This run uses the IHP SG13G2 PDK with a modified .lib file. The gates' delay, capacitance and power values were changed, so the results differ from those of the original IHP SG13G2. The other PDK files (.lef, .gds, wire RC) are unchanged.

File: src/rtl/nxm_fir_pkg.sv
// Shared constants for the time-multiplexed FIR: default geometry, coefficient ROM, width helpers.
// Coefficients are signed Q1.15; entry k sits at bits [k*16 +: 16].
package nxm_fir_pkg;

   localparam int N_DEF     = 3;
   localparam int M_DEF     = 2;
   localparam int IN_I_DEF  = 2;
   localparam int IN_F_DEF  = 10;
   localparam int H_I_DEF   = 1;
   localparam int H_F_DEF   = 15;
   localparam int OUT_I_DEF = 2;
   localparam int OUT_F_DEF = 10;
   localparam int NCOEF     = 64;

   localparam logic [NCOEF*16-1:0] COEFFS = {
      {58{16'h0000}},
      16'h0400, 16'hC000, 16'h0800, 16'h1000, 16'h2000, 16'h4000
   };

   // Full-precision product plus enough headroom to sum every tap without overflow.
   function automatic int acc_w(input int in_w, input int h_w, input int taps);
      return in_w + h_w + $clog2(taps);
   endfunction

   function automatic int srl_segs(input int m);
      return (m + 15) / 16;
   endfunction

endpackage

File: src/rtl/nxm_fir_lane.sv
// One MAC lane: M-deep addressable sample shift register, coefficient select and multiplier.
// Product is combinational from the addressed sample; the oldest sample cascades to the next lane.
module nxm_fir_lane
   import nxm_fir_pkg::*;
#(
   parameter int LANE = 0,
   parameter int M    = M_DEF,
   parameter int IW   = IN_I_DEF + IN_F_DEF,
   parameter int HW   = H_I_DEF + H_F_DEF,
   parameter int NSRL = srl_segs(M),
   parameter int LML  = $clog2(NSRL) + 4,
   parameter logic [NCOEF*HW-1:0] ROM = nxm_fir_pkg::COEFFS
) (
   input  logic                  clk,
   input  logic                  rst_n,
   input  logic                  shift,
   input  logic signed [IW-1:0]  din,
   input  logic [LML-1:0]        addr,
   output logic signed [IW+HW-1:0] prod,
   output logic signed [IW-1:0]  cascade
);

   localparam int DEPTH = 16 * NSRL;
   localparam int PW    = IW + HW;

   logic signed [IW-1:0] sr [DEPTH];
   logic [LML-1:0]       sel;
   logic signed [HW-1:0] coef;

   always_ff @(posedge clk) begin
      if (!rst_n) begin
         for (int k = 0; k < DEPTH; k++) sr[k] <= '0;
      end else if (shift) begin
         sr[0] <= din;
         for (int k = 1; k < DEPTH; k++) sr[k] <= sr[k-1];
      end
   end

   // Clamp the address so an idle count never walks past this lane's slice of the ROM.
   always_comb begin
      sel  = (int'(addr) < M) ? addr : '0;
      coef = ROM[(LANE*M + int'(sel))*HW +: HW];
   end

   assign prod    = PW'(sr[sel]) * PW'(coef);
   assign cascade = sr[M-1];

endmodule

File: src/rtl/nxm_fir.sv
// N-lane time-multiplexed FIR with N*M taps; each start accepts one sample.
// Output is written M enabled cycles after the start and held until the next completion.
module nxm_fir
   import nxm_fir_pkg::*;
#(
   parameter int N     = N_DEF,
   parameter int M     = M_DEF,
   parameter int IN_I  = IN_I_DEF,
   parameter int IN_F  = IN_F_DEF,
   parameter int H_I   = H_I_DEF,
   parameter int H_F   = H_F_DEF,
   parameter int OUT_I = OUT_I_DEF,
   parameter int OUT_F = OUT_F_DEF,
   parameter int NSRL  = srl_segs(M),
   parameter int LML   = $clog2(NSRL) + 4,
   parameter logic [NCOEF*(H_I+H_F)-1:0] ROM = nxm_fir_pkg::COEFFS
) (
   input  logic                          CLK,
   input  logic                          RST,
   input  logic                          EN,
   input  logic                          start,
   input  logic signed [IN_I+IN_F-1:0]   in,
   output logic signed [OUT_I+OUT_F-1:0] out
);

   localparam int IW = IN_I + IN_F;
   localparam int HW = H_I + H_F;
   localparam int OW = OUT_I + OUT_F;
   localparam int PW = IW + HW;
   localparam int AW = acc_w(IW, HW, N*M);
   localparam int SH = IN_F + H_F - OUT_F;
   localparam int TW = AW - SH;
   localparam int CW = LML + 1;

   logic [CW-1:0]        count;
   logic                 busy;
   logic                 shift;
   logic signed [AW-1:0] acc;
   logic signed [AW-1:0] sum;
   logic signed [PW-1:0] prod    [N];
   logic signed [IW-1:0] casc    [N];
   logic signed [IW-1:0] lane_in [N];
   logic signed [TW-1:0] trunc;
   logic [TW-OW:0]       hi;
   logic [OW-1:0]        sat;

   assign shift = EN & start;

   for (genvar i = 0; i < N; i++) begin : g_lane
      if (i == 0) begin : g_head
         assign lane_in[i] = in;
      end else begin : g_chain
         assign lane_in[i] = casc[i-1];
      end

      nxm_fir_lane #(
         .LANE(i), .M(M), .IW(IW), .HW(HW), .NSRL(NSRL), .LML(LML), .ROM(ROM)
      ) u_lane (
         .clk    (CLK),
         .rst_n  (RST),
         .shift  (shift),
         .din    (lane_in[i]),
         .addr   (count[LML-1:0]),
         .prod   (prod[i]),
         .cascade(casc[i])
      );
   end

   always_comb begin
      sum = acc;
      for (int i = 0; i < N; i++) sum = sum + AW'(prod[i]);
   end

   // Dropping the low SH bits is an arithmetic shift (floor); saturate when the
   // bits above the output sign are not all copies of it.
   always_comb begin
      trunc = sum[AW-1:SH];
      hi    = trunc[TW-1:OW-1];
      if ((&hi) | ~(|hi)) sat = trunc[OW-1:0];
      else                sat = {trunc[TW-1], {(OW-1){~trunc[TW-1]}}};
   end

   always_ff @(posedge CLK) begin
      if (!RST) begin
         count <= '0;
         busy  <= 1'b0;
         acc   <= '0;
         out   <= '0;
      end else if (EN) begin
         if (start) begin
            acc   <= '0;
            count <= '0;
            busy  <= 1'b1;
         end else if (busy) begin
            acc <= sum;
            if (count == CW'(M-1)) begin
               out   <= sat;
               busy  <= 1'b0;
               count <= CW'(M);
            end else begin
               count <= count + 1'b1;
            end
         end
      end
   end

endmodule

File: config.mk
export PLATFORM = ihp-sg13g2
export DESIGN_NAME = nxm_fir
export DESIGN_NICKNAME = d
export VERILOG_FILES = /design/src/rtl/nxm_fir_pkg.sv /design/src/rtl/nxm_fir_lane.sv /design/src/rtl/nxm_fir.sv
export SDC_FILE = /design/constraint.sdc
export NUM_CORES = 1
export LEC_CHECK = 0
export ABC_AREA = 1
export ABC_CLOCK_PERIOD_IN_PS = 3900
export BUFFER_PORTS_ARGS = -buffer_cell sg13g2_buf_2
export CORE_ASPECT_RATIO = 0.8
export CORE_MARGIN = 24
export CORE_UTILIZATION = 50
export CTS_CLUSTER_SIZE = 8
export DETAILED_ROUTE_END_ITERATION = 6
export LIB_FILES = /design/modified/sg13g2_stdcell_typ_1p20V_25C.lib
export PLACE_DENSITY = 0.72
export SYNTH_ARGS = -nofsm -noshare
export SYNTH_HDL_FRONTEND = slang
export SYNTH_SLANG_ARGS = --single-unit
File: constraint.sdc
create_clock -name CLK -period 3.9 [get_ports CLK]
set_input_delay 0.39 -clock CLK [delete_from_list [all_inputs] [get_ports CLK]]
set_output_delay 0.39 -clock CLK [all_outputs]
set_load 0.01 [all_outputs]
File: ihp-sg13g2_excerpts/config.mk
# Excerpt of ihp-sg13g2/config.mk
# The design's config.mk overrides what is set with ?=.
export DONT_USE_CELLS += \
sg13g2_lgcp_1 \
sg13g2_sighold \
sg13g2_slgcp_1 \
sg13g2_dfrbp_2
export MIN_ROUTING_LAYER    ?= Metal2
export MAX_ROUTING_LAYER    ?= Metal5
File: ihp-sg13g2_excerpts/tech.lef
# Excerpt of ihp-sg13g2/lef/sg13g2_tech.lef
LAYER Metal1
  TYPE ROUTING ;
  DIRECTION HORIZONTAL ;
  PITCH 0.42 ;
  WIDTH 0.16 ;
END Metal1
LAYER Metal2
  TYPE ROUTING ;
  DIRECTION VERTICAL ;
  PITCH 0.48 ;
  WIDTH 0.20 ;
END Metal2
LAYER Metal3
  TYPE ROUTING ;
  DIRECTION HORIZONTAL ;
  PITCH 0.42 ;
  WIDTH 0.20 ;
END Metal3
LAYER Metal4
  TYPE ROUTING ;
  DIRECTION VERTICAL ;
  PITCH 0.48 ;
  WIDTH 0.20 ;
END Metal4
LAYER Metal5
  TYPE ROUTING ;
  DIRECTION HORIZONTAL ;
  PITCH 0.42 ;
  WIDTH 0.20 ;
END Metal5
# Excerpt of ihp-sg13g2/lef/sg13g2_stdcell.lef
SITE CoreSite
  CLASS CORE ;
  SIZE 0.48 BY 3.78 ;
END CoreSite
File: ihp-sg13g2_excerpts/setRC.tcl
# Excerpt of ihp-sg13g2/setRC.tcl
# kohm/um and pF/um, for estimates until the routed wires are extracted.
set_layer_rc -layer Metal2 -resistance 2.53519E-03 -capacitance 1.69121E-04
set_layer_rc -layer Metal3 -resistance 1.54329E-03 -capacitance 1.82832E-04
set_layer_rc -layer Metal4 -resistance 6.31424E-04 -capacitance 1.66454E-04
set_layer_rc -layer Metal5 -resistance 6.84051E-04 -capacitance 8.57431E-05
set_wire_rc -signal -resistance 2.07259E-03 -capacitance 1.73072E-04
set_wire_rc -clock -resistance 2.48603E-03 -capacitance 1.44812E-04
File: ihp-sg13g2_excerpts/modified/cells.lib
/* Modified .lib (not the original IHP SG13G2 values) */
/* Excerpt of the modified library that the flow read. It holds, for a selection of cell families,
   the type with the most instances after synthesis of the first run. It also covers part of the
   worst setup path after synthesis of the first run. Some of that path's arcs have their delay
   table, with only the index points near the path's slews and loads. Further tables are examples,
   with their first few index points only. Everything else is left out. */
/* /design/modified/sg13g2_stdcell_typ_1p20V_25C.lib (modified) */
library (sg13g2_stdcell_typ_1p20V_25C) {
  delay_model : table_lookup;
  capacitive_load_unit (1,pf);
  leakage_power_unit : "1pW";
  time_unit : "1ns";
  voltage_unit : "1V";
  input_threshold_pct_fall : 50;
  input_threshold_pct_rise : 50;
  nom_voltage : 1.2;
  output_threshold_pct_fall : 50;
  output_threshold_pct_rise : 50;
  slew_lower_threshold_pct_fall : 20;
  slew_lower_threshold_pct_rise : 20;
  slew_upper_threshold_pct_fall : 80;
  slew_upper_threshold_pct_rise : 80;
  power_lut_template (POWER_7x7ds1) {
    variable_1 : input_transition_time;
    variable_2 : total_output_net_capacitance;
  }
  lu_table_template (TIMING_DELAY_7x7ds1) {
    variable_1 : input_net_transition;
    variable_2 : total_output_net_capacitance;
  }
  power_lut_template (passive_POWER_7x1ds1) {
    variable_1 : input_transition_time;
  }
  cell (sg13g2_a21oi_1) {
    area : 9.072;
    cell_leakage_power : 56.0937;
    pin (Y) {
      direction : "output";
      function : "!((A1*A2)+B1)";
      timing () {
        related_pin : "A1";
        timing_sense : negative_unate;
        timing_type : combinational;
        cell_rise (TIMING_DELAY_7x7ds1) {
          index_1 ("0.0186, 0.0966");
          index_2 ("0.001, 0.0234, 0.039");
          values ( \
            "0.0417501, 0.159046, 0.239175", \
            "0.0646565, 0.187934, 0.268441" \
          );
        }
      }
    }
    pin (A1) {
      direction : "input";
      capacitance : 0.00247141;
      rise_capacitance : 0.00244845;
      fall_capacitance : 0.00249437;
    }
    pin (A2) {
      direction : "input";
      capacitance : 0.00250058;
      rise_capacitance : 0.00253857;
      fall_capacitance : 0.00246259;
    }
    pin (B1) {
      direction : "input";
      capacitance : 0.0023602;
      rise_capacitance : 0.00241802;
      fall_capacitance : 0.00230239;
    }
  }
  cell (sg13g2_and2_1) {
    area : 9.072;
    cell_leakage_power : 57.7962;
    pin (X) {
      direction : "output";
      function : "(A*B)";
      timing () {
        related_pin : "A";
        timing_sense : positive_unate;
        timing_type : combinational;
        cell_rise (TIMING_DELAY_7x7ds1) {
          index_1 ("0.0186, 0.0966");
          index_2 ("0.001, 0.0234");
          values ( \
            "0.0503861, 0.102662", \
            "0.0748503, 0.127866" \
          );
        }
      }
    }
    pin (A) {
      direction : "input";
      capacitance : 0.00188149;
      rise_capacitance : 0.00188283;
      fall_capacitance : 0.00188015;
    }
    pin (B) {
      direction : "input";
      capacitance : 0.00187673;
      rise_capacitance : 0.00191623;
      fall_capacitance : 0.00183723;
    }
  }
  cell (sg13g2_buf_1) {
    area : 7.2576;
    cell_leakage_power : 79.4282;
    pin (X) {
      direction : "output";
      function : "A";
    }
    pin (A) {
      direction : "input";
      capacitance : 0.00242183;
      rise_capacitance : 0.00245322;
      fall_capacitance : 0.00239043;
    }
  }
  cell (sg13g2_buf_16) {
    area : 45.36;
    pin (X) {
      direction : "output";
      function : "A";
      timing () {
        related_pin : "A";
        timing_sense : positive_unate;
        timing_type : combinational;
        cell_rise (TIMING_DELAY_7x7ds1) {
          index_1 ("0.0186, 0.0966");
          index_2 ("0.001, 0.3744");
          values ( \
            "0.0654844, 0.152032", \
            "0.109524, 0.197468" \
          );
        }
      }
    }
    pin (A) {
      direction : "input";
      capacitance : 0.0182434;
      rise_capacitance : 0.0185493;
      fall_capacitance : 0.0179375;
    }
  }
  cell (sg13g2_dfrbpq_1) {
    area : 48.9888;
    cell_leakage_power : 352.256;
    pin (Q) {
      direction : "output";
      function : "IQ";
      timing () {
        related_pin : "CLK";
        timing_sense : non_unate;
        timing_type : rising_edge;
        cell_rise (TIMING_DELAY_7x7ds1) {
          index_1 ("0.0186, 0.0966");
          index_2 ("0.001, 0.0234");
          values ( \
            "0.179759, 0.254789", \
            "0.222965, 0.298657" \
          );
        }
      }
    }
    pin (CLK) {
      direction : "input";
      capacitance : 0.00249271;
      rise_capacitance : 0.00267242;
      fall_capacitance : 0.00228306;
      internal_power () {
        rise_power (passive_POWER_7x1ds1) {
          index_1 ("0.0186, 0.0966, 0.174");
          values ( \
            "0.0210994, 0.0203616, 0.020412" \
          );
        }
      }
    }
    pin (D) {
      direction : "input";
      capacitance : 0.00127766;
      rise_capacitance : 0.00126858;
      fall_capacitance : 0.00128675;
    }
    pin (RESET_B) {
      direction : "input";
      capacitance : 0.00457799;
      rise_capacitance : 0.00458693;
      fall_capacitance : 0.00457054;
    }
    ff (IQ,IQN) {
      clear : "RESET_B'";
      clocked_on : "CLK";
      next_state : "D";
    }
  }
  cell (sg13g2_inv_1) {
    area : 5.4432;
    cell_leakage_power : 27.0914;
    pin (Y) {
      direction : "output";
      function : "!(A)";
      internal_power () {
        related_pin : "A";
        rise_power (POWER_7x7ds1) {
          index_1 ("0.0186, 0.0966, 0.174");
          index_2 ("0.001, 0.0234");
          values ( \
            "0.00265715, 0.00341693", \
            "0.00265636, 0.00299399", \
            "0.00297745, 0.00289651" \
          );
        }
      }
    }
    pin (A) {
      direction : "input";
      capacitance : 0.0029248;
      rise_capacitance : 0.00297758;
      fall_capacitance : 0.00287202;
    }
  }
  cell (sg13g2_inv_4) {
    area : 10.8864;
    pin (Y) {
      direction : "output";
      function : "!(A)";
      timing () {
        related_pin : "A";
        timing_sense : negative_unate;
        timing_type : combinational;
        cell_fall (TIMING_DELAY_7x7ds1) {
          index_1 ("0.0966, 0.174");
          index_2 ("0.001, 0.0936");
          values ( \
            "0.0220664, 0.0811971", \
            "0.0275544, 0.104623" \
          );
        }
      }
    }
    pin (A) {
      direction : "input";
      capacitance : 0.0114455;
      rise_capacitance : 0.0116507;
      fall_capacitance : 0.0112402;
    }
  }
  cell (sg13g2_nand2_1) {
    area : 7.2576;
    cell_leakage_power : 42.2477;
    pin (Y) {
      direction : "output";
      function : "!(A*B)";
      timing () {
        related_pin : "A";
        timing_sense : negative_unate;
        timing_type : combinational;
        cell_fall (TIMING_DELAY_7x7ds1) {
          index_1 ("0.0186, 0.0966, 0.174");
          index_2 ("0.001, 0.0234, 0.039");
          values ( \
            "0.0229135, 0.0943479, 0.142791", \
            "0.0402277, 0.125855, 0.174935", \
            "0.0499873, 0.15291, 0.205344" \
          );
        }
      }
      internal_power () {
        related_pin : "B";
        rise_power (POWER_7x7ds1) {
          index_1 ("0.0186, 0.0966, 0.174");
          index_2 ("0.001, 0.0234, 0.039");
          values ( \
            "0.00374039, 0.0040233, 0.00397597", \
            "0.00344787, 0.00376227, 0.00377224", \
            "0.00367095, 0.00364402, 0.00371518" \
          );
        }
      }
    }
    pin (A) {
      direction : "input";
      capacitance : 0.0024819;
      rise_capacitance : 0.00251777;
      fall_capacitance : 0.00244603;
    }
    pin (B) {
      direction : "input";
      capacitance : 0.00256118;
      rise_capacitance : 0.00266259;
      fall_capacitance : 0.00245977;
    }
  }
  cell (sg13g2_nor2_1) {
    area : 7.2576;
    cell_leakage_power : 48.0956;
    pin (Y) {
      direction : "output";
      function : "!(A+B)";
    }
    pin (A) {
      direction : "input";
      capacitance : 0.00252376;
      rise_capacitance : 0.00250011;
      fall_capacitance : 0.00254742;
    }
    pin (B) {
      direction : "input";
      capacitance : 0.00242282;
      rise_capacitance : 0.002484;
      fall_capacitance : 0.00236163;
    }
  }
  cell (sg13g2_nor2b_1) {
    area : 9.072;
    pin (Y) {
      direction : "output";
      function : "!(A+!B_N)";
      timing () {
        related_pin : "B_N";
        timing_sense : positive_unate;
        timing_type : combinational;
        cell_fall (TIMING_DELAY_7x7ds1) {
          index_1 ("0.0186, 0.0966");
          index_2 ("0.001, 0.0234");
          values ( \
            "0.0447858, 0.0858184", \
            "0.0701661, 0.112096" \
          );
        }
      }
    }
    pin (A) {
      direction : "input";
      capacitance : 0.00242649;
      rise_capacitance : 0.00248783;
      fall_capacitance : 0.00236515;
    }
    pin (B_N) {
      direction : "input";
      capacitance : 0.00188072;
      rise_capacitance : 0.00190579;
      fall_capacitance : 0.00185566;
    }
  }
  cell (sg13g2_nor2b_2) {
    area : 12.7008;
    pin (Y) {
      direction : "output";
      function : "!(A+!B_N)";
      timing () {
        related_pin : "A";
        timing_sense : negative_unate;
        timing_type : combinational;
        cell_fall (TIMING_DELAY_7x7ds1) {
          index_1 ("0.0186, 0.0966");
          index_2 ("0.001, 0.0468");
          values ( \
            "0.0152397, 0.057921", \
            "0.0298646, 0.0930331" \
          );
        }
      }
    }
    pin (A) {
      direction : "input";
      capacitance : 0.00470747;
      rise_capacitance : 0.00483722;
      fall_capacitance : 0.00457772;
    }
    pin (B_N) {
      direction : "input";
      capacitance : 0.00222479;
      rise_capacitance : 0.00226177;
      fall_capacitance : 0.00218781;
    }
  }
  cell (sg13g2_o21ai_1) {
    area : 9.072;
    cell_leakage_power : 72.1848;
    pin (Y) {
      direction : "output";
      function : "!((A1+A2)*B1)";
      timing () {
        related_pin : "A2";
        timing_sense : negative_unate;
        timing_type : combinational;
        cell_rise (TIMING_DELAY_7x7ds1) {
          index_1 ("0.0186, 0.0966");
          index_2 ("0.001, 0.0234");
          values ( \
            "0.0415235, 0.153618", \
            "0.0624072, 0.178914" \
          );
        }
      }
    }
    pin (A1) {
      direction : "input";
      capacitance : 0.00320297;
      rise_capacitance : 0.00329097;
      fall_capacitance : 0.00311497;
    }
    pin (A2) {
      direction : "input";
      capacitance : 0.00317357;
      rise_capacitance : 0.00335116;
      fall_capacitance : 0.00299598;
    }
    pin (B1) {
      direction : "input";
      capacitance : 0.00304915;
      rise_capacitance : 0.00313464;
      fall_capacitance : 0.00296366;
    }
  }
  cell (sg13g2_or2_1) {
    area : 9.072;
    cell_leakage_power : 50.5538;
    pin (X) {
      direction : "output";
      function : "(A+B)";
      timing () {
        related_pin : "A";
        timing_sense : positive_unate;
        timing_type : combinational;
        cell_rise (TIMING_DELAY_7x7ds1) {
          index_1 ("0.0186, 0.0966, 0.174");
          index_2 ("0.001, 0.0234");
          values ( \
            "0.0586214, 0.127235", \
            "0.0972716, 0.166429", \
            "0.122197, 0.192259" \
          );
        }
      }
    }
    pin (A) {
      direction : "input";
      capacitance : 0.0021725;
      rise_capacitance : 0.00216418;
      fall_capacitance : 0.00218081;
    }
    pin (B) {
      direction : "input";
      capacitance : 0.00202147;
      rise_capacitance : 0.00206708;
      fall_capacitance : 0.00197584;
    }
  }
  cell (sg13g2_tiehi) {
    area : 7.2576;
    cell_leakage_power : 26.7104;
    pin (L_HI) {
      direction : "output";
      function : "1";
    }
  }
  cell (sg13g2_xnor2_1) {
    area : 14.5152;
    cell_leakage_power : 175.29;
    pin (Y) {
      direction : "output";
      function : "!(A^B)";
      timing () {
        related_pin : "A";
        timing_sense : non_unate;
        timing_type : combinational;
        cell_rise (TIMING_DELAY_7x7ds1) {
          index_1 ("0.0186, 0.0966, 0.174");
          index_2 ("0.001, 0.0234, 0.039");
          values ( \
            "0.0603797, 0.206921, 0.306745", \
            "0.090951, 0.242627, 0.342856", \
            "0.109942, 0.273467, 0.374562" \
          );
        }
      }
    }
    pin (A) {
      direction : "input";
      capacitance : 0.004385;
      rise_capacitance : 0.00441088;
      fall_capacitance : 0.00435911;
    }
    pin (B) {
      direction : "input";
      capacitance : 0.00396888;
      rise_capacitance : 0.0039855;
      fall_capacitance : 0.00395227;
    }
  }
}
The following results are with the modified .lib, not the original.
### Cells and area after synthesis of the first run, for the excerpt's cell types

Cells by type
* nand2_1: count 548, area 3977.2 um^2
* inv_1: count 325, area 1769.0 um^2
* nor2_1: count 220, area 1596.7 um^2
* o21ai_1: count 149, area 1351.7 um^2
* dfrbpq_1: count 111, area 5437.8 um^2
* xnor2_1: count 56, area 812.9 um^2
* a21oi_1: count 56, area 508.0 um^2
* nor2b_1: count 44, area 399.2 um^2
* buf_1: count 34, area 246.8 um^2
* nor2b_2: count 22, area 279.4 um^2
* and2_1: count 15, area 136.1 um^2
* buf_16: count 4, area 181.4 um^2
* or2_1: count 4, area 36.3 um^2
* inv_4: count 3, area 32.7 um^2
* tiehi: count 1, area 7.3 um^2
* types not in the excerpt (21): count 513, area 5478.7 um^2
* all cells: count 2105, area 22251.0 um^2

### Slew, load and delay along the worst setup path after synthesis of the first run

OpenSTA, ideal clock, no wires.

* kind: register to register
* launch clock arrival: 0.0000 ns

Arcs
* dfrbpq_1: arc CLK to Q, edge in and out rise to rise, slew at the input 0.0000 ns, load capacitance 0.0201 pF, arc delay 0.2334 ns, arrival at the output 0.2334 ns
* inv_4: arc A to Y, edge in and out rise to fall, slew at the input 0.1041 ns, load capacitance 0.0071 pF, arc delay 0.0266 ns, arrival at the output 0.2600 ns
* nor2_2: arc B to Y, edge in and out fall to rise, slew at the input 0.0178 ns, load capacitance 0.0124 pF, arc delay 0.0498 ns, arrival at the output 0.3098 ns
* nand2_2: arc A to Y, edge in and out rise to fall, slew at the input 0.0531 ns, load capacitance 0.0090 pF, arc delay 0.0427 ns, arrival at the output 0.3525 ns
* buf_8: arc A to X, edge in and out fall to fall, slew at the input 0.0342 ns, load capacitance 0.0322 pF, arc delay 0.0953 ns, arrival at the output 0.4478 ns
* buf_16: arc A to X, edge in and out fall to fall, slew at the input 0.0328 ns, load capacitance 0.0522 pF, arc delay 0.0924 ns, arrival at the output 0.5403 ns
* buf_8: arc A to X, edge in and out fall to fall, slew at the input 0.0306 ns, load capacitance 0.0429 pF, arc delay 0.0978 ns, arrival at the output 0.6380 ns
* nand2_1: arc A to Y, edge in and out fall to rise, slew at the input 0.0373 ns, load capacitance 0.0067 pF, arc delay 0.0345 ns, arrival at the output 0.6725 ns
* o21ai_1: arc A2 to Y, edge in and out rise to fall, slew at the input 0.0340 ns, load capacitance 0.0044 pF, arc delay 0.0416 ns, arrival at the output 0.7141 ns
* nor2b_1: arc B_N to Y, edge in and out fall to fall, slew at the input 0.0332 ns, load capacitance 0.0142 pF, arc delay 0.0739 ns, arrival at the output 0.7880 ns
* o21ai_1: arc A2 to Y, edge in and out fall to rise, slew at the input 0.0435 ns, load capacitance 0.0049 pF, arc delay 0.0679 ns, arrival at the output 0.8559 ns
* nand2_2: arc A to Y, edge in and out rise to fall, slew at the input 0.0623 ns, load capacitance 0.0090 pF, arc delay 0.0449 ns, arrival at the output 0.9008 ns
* [... 15 more ...]
* nand2_2: arc B to Y, edge in and out rise to fall, slew at the input 0.0496 ns, load capacitance 0.0072 pF, arc delay 0.0434 ns, arrival at the output 2.3280 ns
* nand2_2: arc A to Y, edge in and out fall to rise, slew at the input 0.0277 ns, load capacitance 0.0050 pF, arc delay 0.0218 ns, arrival at the output 2.3498 ns
* nand2_1: arc A to Y, edge in and out rise to fall, slew at the input 0.0217 ns, load capacitance 0.0047 pF, arc delay 0.0356 ns, arrival at the output 2.3854 ns
* nand2_2: arc A to Y, edge in and out fall to rise, slew at the input 0.0302 ns, load capacitance 0.0074 pF, arc delay 0.0250 ns, arrival at the output 2.4104 ns
* nand2_2: arc A to Y, edge in and out rise to fall, slew at the input 0.0222 ns, load capacitance 0.0024 pF, arc delay 0.0243 ns, arrival at the output 2.4347 ns
* nand2_1: arc A to Y, edge in and out fall to rise, slew at the input 0.0173 ns, load capacitance 0.0049 pF, arc delay 0.0254 ns, arrival at the output 2.4601 ns
* nand2_2: arc A to Y, edge in and out rise to fall, slew at the input 0.0317 ns, load capacitance 0.0141 pF, arc delay 0.0464 ns, arrival at the output 2.5065 ns
* nor2_2: arc B to Y, edge in and out fall to rise, slew at the input 0.0422 ns, load capacitance 0.0210 pF, arc delay 0.0775 ns, arrival at the output 2.5840 ns
* buf_16: arc A to X, edge in and out rise to rise, slew at the input 0.0804 ns, load capacitance 0.0484 pF, arc delay 0.1115 ns, arrival at the output 2.6955 ns
* nor2b_2: arc A to Y, edge in and out rise to fall, slew at the input 0.0335 ns, load capacitance 0.0045 pF, arc delay 0.0216 ns, arrival at the output 2.7171 ns
* nor2_2: arc B to Y, edge in and out fall to rise, slew at the input 0.0197 ns, load capacitance 0.0048 pF, arc delay 0.0327 ns, arrival at the output 2.7498 ns
* nor2b_2: arc A to Y, edge in and out rise to fall, slew at the input 0.0305 ns, load capacitance 0.0013 pF, arc delay 0.0178 ns, arrival at the output 2.7676 ns

* arrival time: 2.7676 ns
* required time: 3.7664 ns
* path slack: 0.9988 ns

The following results are with the modified .lib, not the original.
==> metrics, run 1 <==
WP data required 4.14 ns; number of top-level pins 28; share of the clock period used by the worst path 0.9064; maximum number of pins on one net before global-route repair 17; count of final hold-check violations 0; weighted congestion at the end of routability-driven global placement 0.4715; pins over their fanout limit 1; count of final max-slew check failures 0; sequential share of the synthesized area 0.2444; clock tree from TritonCTS done; clock latency on the worst-skew pair 0.38 ns; global-route congestion overflow total 0; via count 12,390; post-route antenna net violation count 0; RR Endpoint out[5]$_SDFFE_PN0P_; maximum net fanout on the critical path 8; Die Y-Extent 236.7 µm; unrepaired setup endpoints after global routing false; Setup crit end out[5]$_SDFFE_PN0P_; proportion of layout cells with a drive suffix above 1 0.1027; post-synth cell types 36; first-pass GRT wire length 70.00 mm; violated checks max-fanout violations; endpoint type of the worst setup path flop; worst min path class in2reg; antenna violations before repair 0; leakage power figure 654.8 nW; post-cts hold buffer count 0; number of post-CTS setup repair buffers 0; area of the placeable core 43,650 µm²; number of global-route vias before repair 11,840; peak ir drop on the vdd network 0.009472 V; reg-to-reg critical path startpoint count[0]$_SDFFE_PN0P_; post-synthesis instance total 2,105; worst-case headroom to the max-slew limit 0.8657; outcome complete, but fails checks; Worst Hold Margin 0.1656 ns; Power Density 211.3 nW/µm²; Tightest Pin Transition 0.3368 ns; total inserted antenna cells 0; final routed DRC violation total 0; maximum single-stage delay on the critical path 0.27 ns; fillcell total 2,683; most common library cell in the layout ignoring fill and taps nand2_1; clock sink count 111; number of gates resized after cts 0; number of tap instances 0; average cell area after synthesis 10.57 µm²; count of routing violations after the opening detailed-route iteration 663; number of standard-cell rows in the floorplan 49; initial core utilization 0.5097; clock buffer depth 2; max capacitance violation total 0; critical path class reg2reg; Worst Path Arrival 3.78 ns; wire length per cell after detailed routing 19.51 µm; Die Outline Area 67,190 µm²; total of buffers placed on input and output ports 27; final critical delay including setup and external delays 3.535 ns; via count normalized by instance count 5.532; startpoint of the most critical hold path in[8]; Clk pin slew, worst setup/hold paths 0.04 ns; final net count 2,256; CTS Buf Count 17; # setup viols final 0; CP startpoint kind flop; total of flip-flops plus latches after synthesis 111; post-synthesis instance area 22,250 µm²; final HPWL from detailed placement 36.82 mm; total length of routed wires 43.68 mm; commonest cells after routing, fill and taps aside nand2_1 (546), inv_1 (325), nor2_1 (220); clock skew after layout 0.005952 ns; first drt pass iteration count 5; number of cells on the worst reg-to-reg path 46; master of the slowest instance on the critical path dfrbpq_1; Setup TNS 0 ns; overall fraction of global-route tracks in use 0.08595; worst setup path startpoint count[0]$_SDFFE_PN0P_; number of synthesis warnings 1; clk root buf buf_8; post-synthesis to final-layout area growth 5.488%; Worst R2R Setup Slack 0.37 ns; highest clock rate 282.9 MHz; library cell appearing most often on the critical path nand2_1; Die Width 283.9 µm; H-Tree Depth 4
-- cell families (layout without fill, tap and decap cells) --
kind of cell           after synthesis  in the layout  share of synthesized area
AO/OA/AOI/OAI                      244            244                     0.1047
XOR/XNOR                            87             87                    0.05675
buffers and inverters              419            443                     0.1318
flip-flops                         111            111                     0.2444
other                                1            111                  0.0003262
AND/OR/NAND/NOR                   1243           1243                     0.4620
-- report_power, final --
part           internal (W)  switching (W)
clock network       0.00115       0.000353
registers           0.00297     0.00000601
logic              0.000240       0.000245
total               0.00436       0.000604
-- routing by layer --
| metal | GRT usage | routed length (µm) |
|---|---|---|
| Metal4 | 0.002463 | 1831 |
| Metal5 | 0 | 43 |
| Metal3 | 0.1405 | 19270 |
| Metal2 | 0.2085 | 22540 |
-- Yosys cell counts, drive strengths merged --
library cell / instances / area (µm²)
a221oi: 3 / 43.55
or2: 4 / 36.29
nand4: 6 / 65.32
xor2: 31 / 450.0
buf: 79 / 1032
nor2: 261 / 2043
nand3: 184 / 1669
and2: 15 / 136.1
nand2b: 53 / 502.6
nand2: 633 / 4903
a21oi: 62 / 595.1
a21o: 8 / 101.6
xnor2: 56 / 812.9
dfrbpq: 111 / 5438
nor4: 1 / 10.89
inv: 340 / 1900
nor3: 9 / 96.16
nand3b: 9 / 114.3
o21ai: 149 / 1352
and3: 2 / 25.40
tiehi: 1 / 7.258
a22oi: 22 / 238.7
nor2b: 66 / 678.6
-- registers in the layout, indices dropped and copies added, names as in the netlist --
register and flops:
acc 21, busy 1, count 5, g_lane.u_lane.sr 72
out 12
-- critical path, delay by kind of cell (launching register included) --
family                 cells  cell delay [ns]
AND/OR/NAND/NOR           39             2.32
XOR/XNOR                   1             0.18
buffers and inverters      6             0.65
flip-flops                 1             0.27
-- metrics by stage --
step	instances	area [µm²]	total power, W	util	setup WS, ns
finish	2239	23470	0.004961	0.5377	0.3652
global route	2239	23470	0.005079	0.5377	0.01398
CTS	2239	23450	0.004978	0.5372	0.3075
detailed placement	2221	22690	0.003484	0.5198	0.3226
global placement	2221	22690	0.003469	0.5198	0.4072
floorplan	2215	23050	0.003426	-	0.9988
-- area by class of cell --
class | instances | area [µm²] | area share
tie | 111 | 805.6 | 0.03432
clock buffer | 18 | 758.4 | 0.03231
inverter | 340 | 1900 | 0.08093
sequential | 111 | 5438 | 0.2317
multi-input combinational | 1574 | 13890 | 0.5916
timing repair buffer | 85 | 684.0 | 0.02914
-- worst min-delay path by stage --
stage,to,slack [ns],cells after the start
5_1_grt,g_lane[0].u_lane.sr[0][4]$_SDFFCE_PN0P_,0.12,3
3_5_place_dp,g_lane[0].u_lane.sr[1][7]$_SDFFCE_PN0P_,0.29,2
3_3_place_gp,g_lane[0].u_lane.sr[4][0]$_SDFFCE_PN0P_,0.28,2
4_1_cts,g_lane[0].u_lane.sr[0][10]$_SDFFCE_PN0P_,0.11,3
2_1_floorplan,g_lane[0].u_lane.sr[1][3]$_SDFFCE_PN0P_,0.27,2
6_report,g_lane[0].u_lane.sr[0][8]$_SDFFCE_PN0P_,0.17,3
Power figures use the tool's default switching activity.
==> run 2, diff against run 1 <==
CAP_MARGIN = 5   (was not set)
RECOVER_POWER = 100   (was not set)
The following results are with the modified .lib, not the original.
==> metrics, run 2 (synthesized netlist as in run 1, its figures left out) <==
maximum single-stage delay on the critical path 0.27 ns; highest clock rate 283.1 MHz; final critical delay including setup and external delays 3.533 ns; pins over their fanout limit 1; initial core utilization 0.5097; startpoint of the most critical hold path in[8]; RR Endpoint out[3]$_SDFFE_PN0P_; number of post-CTS setup repair buffers 0; number of tap instances 0; via count 12,350; total of buffers placed on input and output ports 27; area of the placeable core 43,650 µm²; maximum net fanout on the critical path 8; antenna violations before repair 0; CP startpoint kind flop; clock skew after layout 0.006047 ns; Die Outline Area 67,190 µm²; final net count 2,256; H-Tree Depth 4; Die Width 283.9 µm; count of final hold-check violations 0; final HPWL from detailed placement 36.82 mm; clock tree from TritonCTS done; WP data required 4.15 ns; post-cts hold buffer count 0; CTS Buf Count 17; overall fraction of global-route tracks in use 0.08595; clock sink count 111; Power Density 211.8 nW/µm²; wire length per cell after detailed routing 19.52 µm; leakage power figure 654.1 nW; violated checks max-fanout violations; Worst R2R Setup Slack 0.37 ns; dpl ws 0.3226 ns; global-route congestion overflow total 0; Worst Hold Margin 0.1652 ns; clk root buf buf_8; worst-case headroom to the max-slew limit 0.8642; number of gates resized after cts 0; total inserted antenna cells 0; clock latency on the worst-skew pair 0.38 ns; total length of routed wires 43.71 mm; share of the clock period used by the worst path 0.9059; number of standard-cell rows in the floorplan 49; max capacitance violation total 0; overall power consumption 0.004958 W; number of cells on the worst reg-to-reg path 46; worst min path class in2reg; hold path endpoint g_lane[0].u_lane.sr[0][8]$_SDFFCE_PN0P_; count of routing violations after the opening detailed-route iteration 689; endpoint type of the worst setup path flop; weighted congestion at the end of routability-driven global placement 0.4715; first drt pass iteration count 5; # setup viols final 0; fillcell total 2,696; first-pass GRT wire length 70.00 mm; post-route antenna net violation count 0; largest registers in the final layout g_lane.u_lane.sr x72, acc x21, out x12; post-route setup slack 0.3672 ns; commonest cells after routing, fill and taps aside nand2_1 (552), inv_1 (326), nor2_1 (221); outcome complete, but fails checks; number of global-route vias before repair 11,840; Setup TNS 0 ns; master of the slowest instance on the critical path dfrbpq_1; unrepaired setup endpoints after global routing false; Die Y-Extent 236.7 µm; Tightest Pin Transition 0.3406 ns; Clk pin slew, worst setup/hold paths 0.04 ns; maximum number of pins on one net before global-route repair 17; clock buffer depth 2; final routed DRC violation total 0; number of instances on the worst hold path 3; count of final max-slew check failures 0; reg-to-reg critical path startpoint count[0]$_SDFFE_PN0P_; number of top-level pins 28; post-synthesis to final-layout area growth 5.218%; via count normalized by instance count 5.516; library cell appearing most often on the critical path nand2_1; number of flip-flops under the largest register name 72; peak ir drop on the vdd network 0.009453 V; register ranked first by flip-flop count g_lane.u_lane.sr; Worst Path Arrival 3.78 ns; critical path class reg2reg; most common library cell in the layout ignoring fill and taps nand2_1; proportion of layout cells with a drive suffix above 1 0.09245
==> run 2: routing by layer <==
metal,GRT usage,part of all wire,vias to the layer above,wire length [µm]
Metal3,0.1405,0.44,343,19220
Metal5,0,0.0013,-,59
Metal4,0.002463,0.042,7,1837
Metal1,-,-,6703,-
Metal2,0.2085,0.52,5297,22590
==> run 2: how the worst max path moves through the flow <==
stage,start,to
after global routing,count[0]$_SDFFE_PN0P_,out[7]$_SDFFE_PN0P_
after detailed placement,count[0]$_SDFFE_PN0P_,out[3]$_SDFFE_PN0P_
after floorplan,count[0]$_SDFFE_PN0P_,out[9]$_SDFFE_PN0P_
after CTS,count[0]$_SDFFE_PN0P_,out[3]$_SDFFE_PN0P_
final,count[0]$_SDFFE_PN0P_,out[3]$_SDFFE_PN0P_
after global placement,count[0]$_SDFFE_PN0P_,out[1]$_SDFFE_PN0P_
==> run 2: critical path, delay by kind of cell (launching register included) <==
| family | cells | cell delay [ns] |
|---|---|---|
| simple gates | 39 | 2.30 |
| buf+inv | 6 | 0.65 |
| flops | 1 | 0.27 |
| xor+xnor | 1 | 0.18 |
==> run 2: per-stage QoR <==
stage            util  area (µm²)  instances
2_1_floorplan       -       23050       2215
3_3_place_gp   0.5198       22690       2221
3_5_place_dp   0.5198       22690       2221
4_1_cts        0.5372       23450       2239
5_1_grt        0.5363       23410       2239
6_report       0.5363       23410       2239
==> run 2: area by class of cell <==
cell class              instances  area [µm²]  share of cell area
inverters                     340        1894             0.08091
tie cells                     111       805.6             0.03441
flip-flops and latches        111        5438              0.2323
repair buffers                 85       658.6             0.02813
clock buffers                  18       758.4             0.03239
multi-input cells            1574       13860              0.5919
==> run 2: where the power goes <==
part	switching, W	internal, W
clock	0.000353	0.00115
sequential	0.00000590	0.00297
combinational	0.000245	0.000239
total	0.000603	0.00435
==> run 3, diff against run 2 <==
ABC_AREA = not set   (was 1)
CORE_UTILIZATION = 55   (was 50)
PLACE_DENSITY = 0.77   (was 0.72)
The following results are with the modified .lib, not the original.
==> metrics, run 3 <==
outcome complete, but fails checks; violated checks max-fanout violations, negative setup slack; fraction of synthesized area in multiplexers 0.02682; highest clock rate 254.5 MHz; Cell Count Post-Placement 2,118; fillcell total 2,387; master of the slowest instance on the critical path buf_1; clk root buf buf_8; post-route setup slack -0.02976 ns; post-cts hold buffer count 0; weighted congestion at the end of routability-driven global placement 0.5035; largest family of logic cells by synthesized area simple AND/OR/NAND/NOR gates; register ranked first by flip-flop count g_lane.u_lane.sr; RR Endpoint out[3]$_SDFFE_PN0P_; share of the clock period used by the worst path 1.008; Die Width 286.9 µm; post-synthesis compound-gate area fraction 0.2081; via count normalized by instance count 6.565; sequential fraction of design power 0.605; Most Used Layer, Global Route Metal2; first-pass GRT wire length 86.99 mm; net switching power of the design 0.0005717 W; total of flip-flops plus latches after synthesis 111; overall power consumption 0.004920 W; Clk pin slew, worst setup/hold paths 0.04 ns; final std cell area, no fill 27,180 µm²; total length of routed wires 56.72 mm; startpoint of the most critical hold path in[4]; global-route congestion overflow total 0; post-route antenna net violation count 0; first drt pass iteration count 5; dominant cell type by area after synthesis dfrbpq_1; peak ir drop on the vdd network 0.008389 V; most frequent cell after synthesis xnor2_1; final HPWL from detailed placement 44.13 mm; maximum number of pins on one net before global-route repair 17; CTS Buf Count 17; average cell area after synthesis 12.24 µm²; commonest cells after routing, fill and taps aside buf_1 (275), xnor2_1 (199), o21ai_1 (176); post-synthesis instance total 2,051; post-synthesis instance area 25,110 µm²; Internal 0.004347 W; sequential share of the synthesized area 0.2166; number of instances on the worst hold path 3; endpoint type of the worst setup path flop; number of non-filler instances in the completed layout 2,257; overall fraction of global-route tracks in use 0.1035; max capacitance violation total 0; unrepaired setup endpoints after global routing true; post-synth cell types 39; reg-to-reg critical path startpoint count[3]$_SDFFE_PN0P_; critical path class reg2reg; XOR/XNOR Fraction of Synth Area 0.1613; clock buffer depth 2; via count 14,820; count of final hold-check violations 0; proportion of layout cells with a drive suffix above 1 0.07444; Worst Hold Margin 0.1830 ns; maximum single-stage delay on the critical path 0.25 ns; Die Outline Area 68,590 µm²; maximum net fanout on the critical path 8; area of the placeable core 44,190 µm²; Die Y-Extent 239.1 µm; final routed DRC violation total 0; total of buffers placed on input and output ports 27; H-Tree Depth 4; clock sink count 111; clock tree from TritonCTS done; count of routing violations after the opening detailed-route iteration 1,179; Clock power frac 0.305; register area 5463 µm²; Metal4 layer usage reported by global route 0.002959; basic-gate share of the synthesized area counting and, or, nand and nor cells 0.2542; number of global-route vias before repair 13,580; Worst R2R Setup Slack -0.03 ns; CP startpoint kind flop; number of cells on the worst reg-to-reg path 28; count of final max-slew check failures 0; largest registers in the final layout g_lane.u_lane.sr x72, acc x21, out x12; number of standard-cell rows in the floorplan 49; initial core utilization 0.5682; cell types with the largest area share after synthesis dfrbpq_1 (22%), xnor2_1 (12%), o21ai_1 (6.4%), a22oi_1 (4.9%), buf_1 (4.6%); final net count 2,274; wire length per cell after detailed routing 25.13 µm; number of flip-flops under the largest register name 72; clock latency on the worst-skew pair 0.38 ns; worst-case headroom to the max-slew limit 0.8505; number of tap instances 0; area share of the leading cell type in the synthesized netlist 0.2166; hold path endpoint g_lane[0].u_lane.sr[0][4]$_SDFFCE_PN0P_; pins over their fanout limit 1; Metal2 usage in global routing 0.2514; number of synthesis warnings 1; most instantiated flip-flop cell in the synthesis netlist dfrbpq_1; worst min path class in2reg; leakage power figure 615.0 nW; post-synthesis to final-layout area growth 8.246%; antenna violations before repair 0; WP data required 4.14 ns; # setup viols final 11; total inserted antenna cells 0; switching portion of total power 0.1162; synth cell count leaders xnor2_1 (199), o21ai_1 (176), buf_1 (160); Worst Path Arrival 4.17 ns; GRT Metal3 Usage 0.1673; Power Density 181.0 nW/µm²; Post-Place Cell Area 25,090 µm²; combinational power share 0.090; most common library cell in the layout ignoring fill and taps buf_1; clock skew after layout 0.007152 ns; combined area of the multi-input logic cells 16,460 µm²; Tightest Pin Transition 0.3749 ns; number of top-level pins 28; final critical delay including setup and external delays 3.930 ns
-- run 3: cell count changes in the layout (fill, tap and decap cells not counted), sizes merged, moves of 37 or more --
cell / change
a21oi: +71
a221oi: +40
a22oi: +91
and2: +38
buf: +270
inv: -217
nand2: -479
nand3: -120
nor2: -111
nor3: +46
or2: +37
xnor2: +143
xor2: +49
-- run 3: worst max-delay path: cells and delay by family (launching register included) --
family	cells	cell delay (ns)
compound gates	14	1.56
simple gates	7	0.81
xor+xnor	3	0.55
buf+inv	3	0.54
flops	1	0.23
mux	1	0.11
-- run 3: kinds of logic after synthesis --
family | after synthesis
simple gates | 721
xor+xnor | 279
mux | 36
other cells | 1
flops | 111
compound gates | 503
buf+inv | 400
-- run 3: worst max path at each step --
stage / cells after the start / start / endpoint
finish: 28 / count[3]$_SDFFE_PN0P_ / out[3]$_SDFFE_PN0P_
global route: 27 / g_lane[0].u_lane.sr[4][4]$_SDFFCE_PN0P_ / out[3]$_SDFFE_PN0P_
CTS: 29 / count[0]$_SDFFE_PN0P_ / out[3]$_SDFFE_PN0P_
detailed placement: 28 / count[0]$_SDFFE_PN0P_ / out[3]$_SDFFE_PN0P_
global placement: 28 / count[3]$_SDFFE_PN0P_ / out[9]$_SDFFE_PN0P_
floorplan: 31 / g_lane[0].u_lane.sr[4][0]$_SDFFCE_PN0P_ / out[0]$_SDFFE_PN0P_
-- run 3: power groups by stage --
stage | Combinational [W] | Sequential (W) | Clock [W]
floorplan | 0.000343 | 0.00300 | 0
global placement | 0.000377 | 0.00301 | 0
finish | 0.000442 | 0.00298 | 0.00150
global route | 0.000476 | 0.00298 | 0.00156
detailed placement | 0.000385 | 0.00301 | 0
CTS | 0.000395 | 0.00297 | 0.00152
-- run 3: layer usage --
layer   wire [µm]  vias up  share of wire
Metal2      27540     6767           0.49
Metal3      24680      814           0.44
Metal5        149        -         0.0026
Metal1          -     7213              -
Metal4       4347       24          0.077
-- run 3: area by class of cell --
| cell class | instances | share of cell area |
|---|---|---|
| inverter | 123 | 0.02464 |
| tie | 111 | 0.02964 |
| timing repair buffer | 355 | 0.1112 |
| multi-input combinational | 1539 | 0.6056 |
| clock buffer | 18 | 0.02791 |
| sequential | 111 | 0.2010 |
-- run 3: what timing repair did --
item	in CTS	in global routing
setup endpoints to repair	11	16
setup buffers	40	91
pin swaps	5	100
resized for setup	13	96
-- run 3: metrics by stage --
stage | setup slack (ns) | setup TNS, ns | util
after detailed placement | -0.1765 | -1.635 | 0.5678
after global routing | -0.2512 | -2.873 | 0.6150
after global placement | 0.01988 | 0 | 0.5678
after CTS | 0.01115 | 0 | 0.5922
after floorplan | 0.3084 | 0 | -
final | -0.02976 | -0.2347 | 0.6150
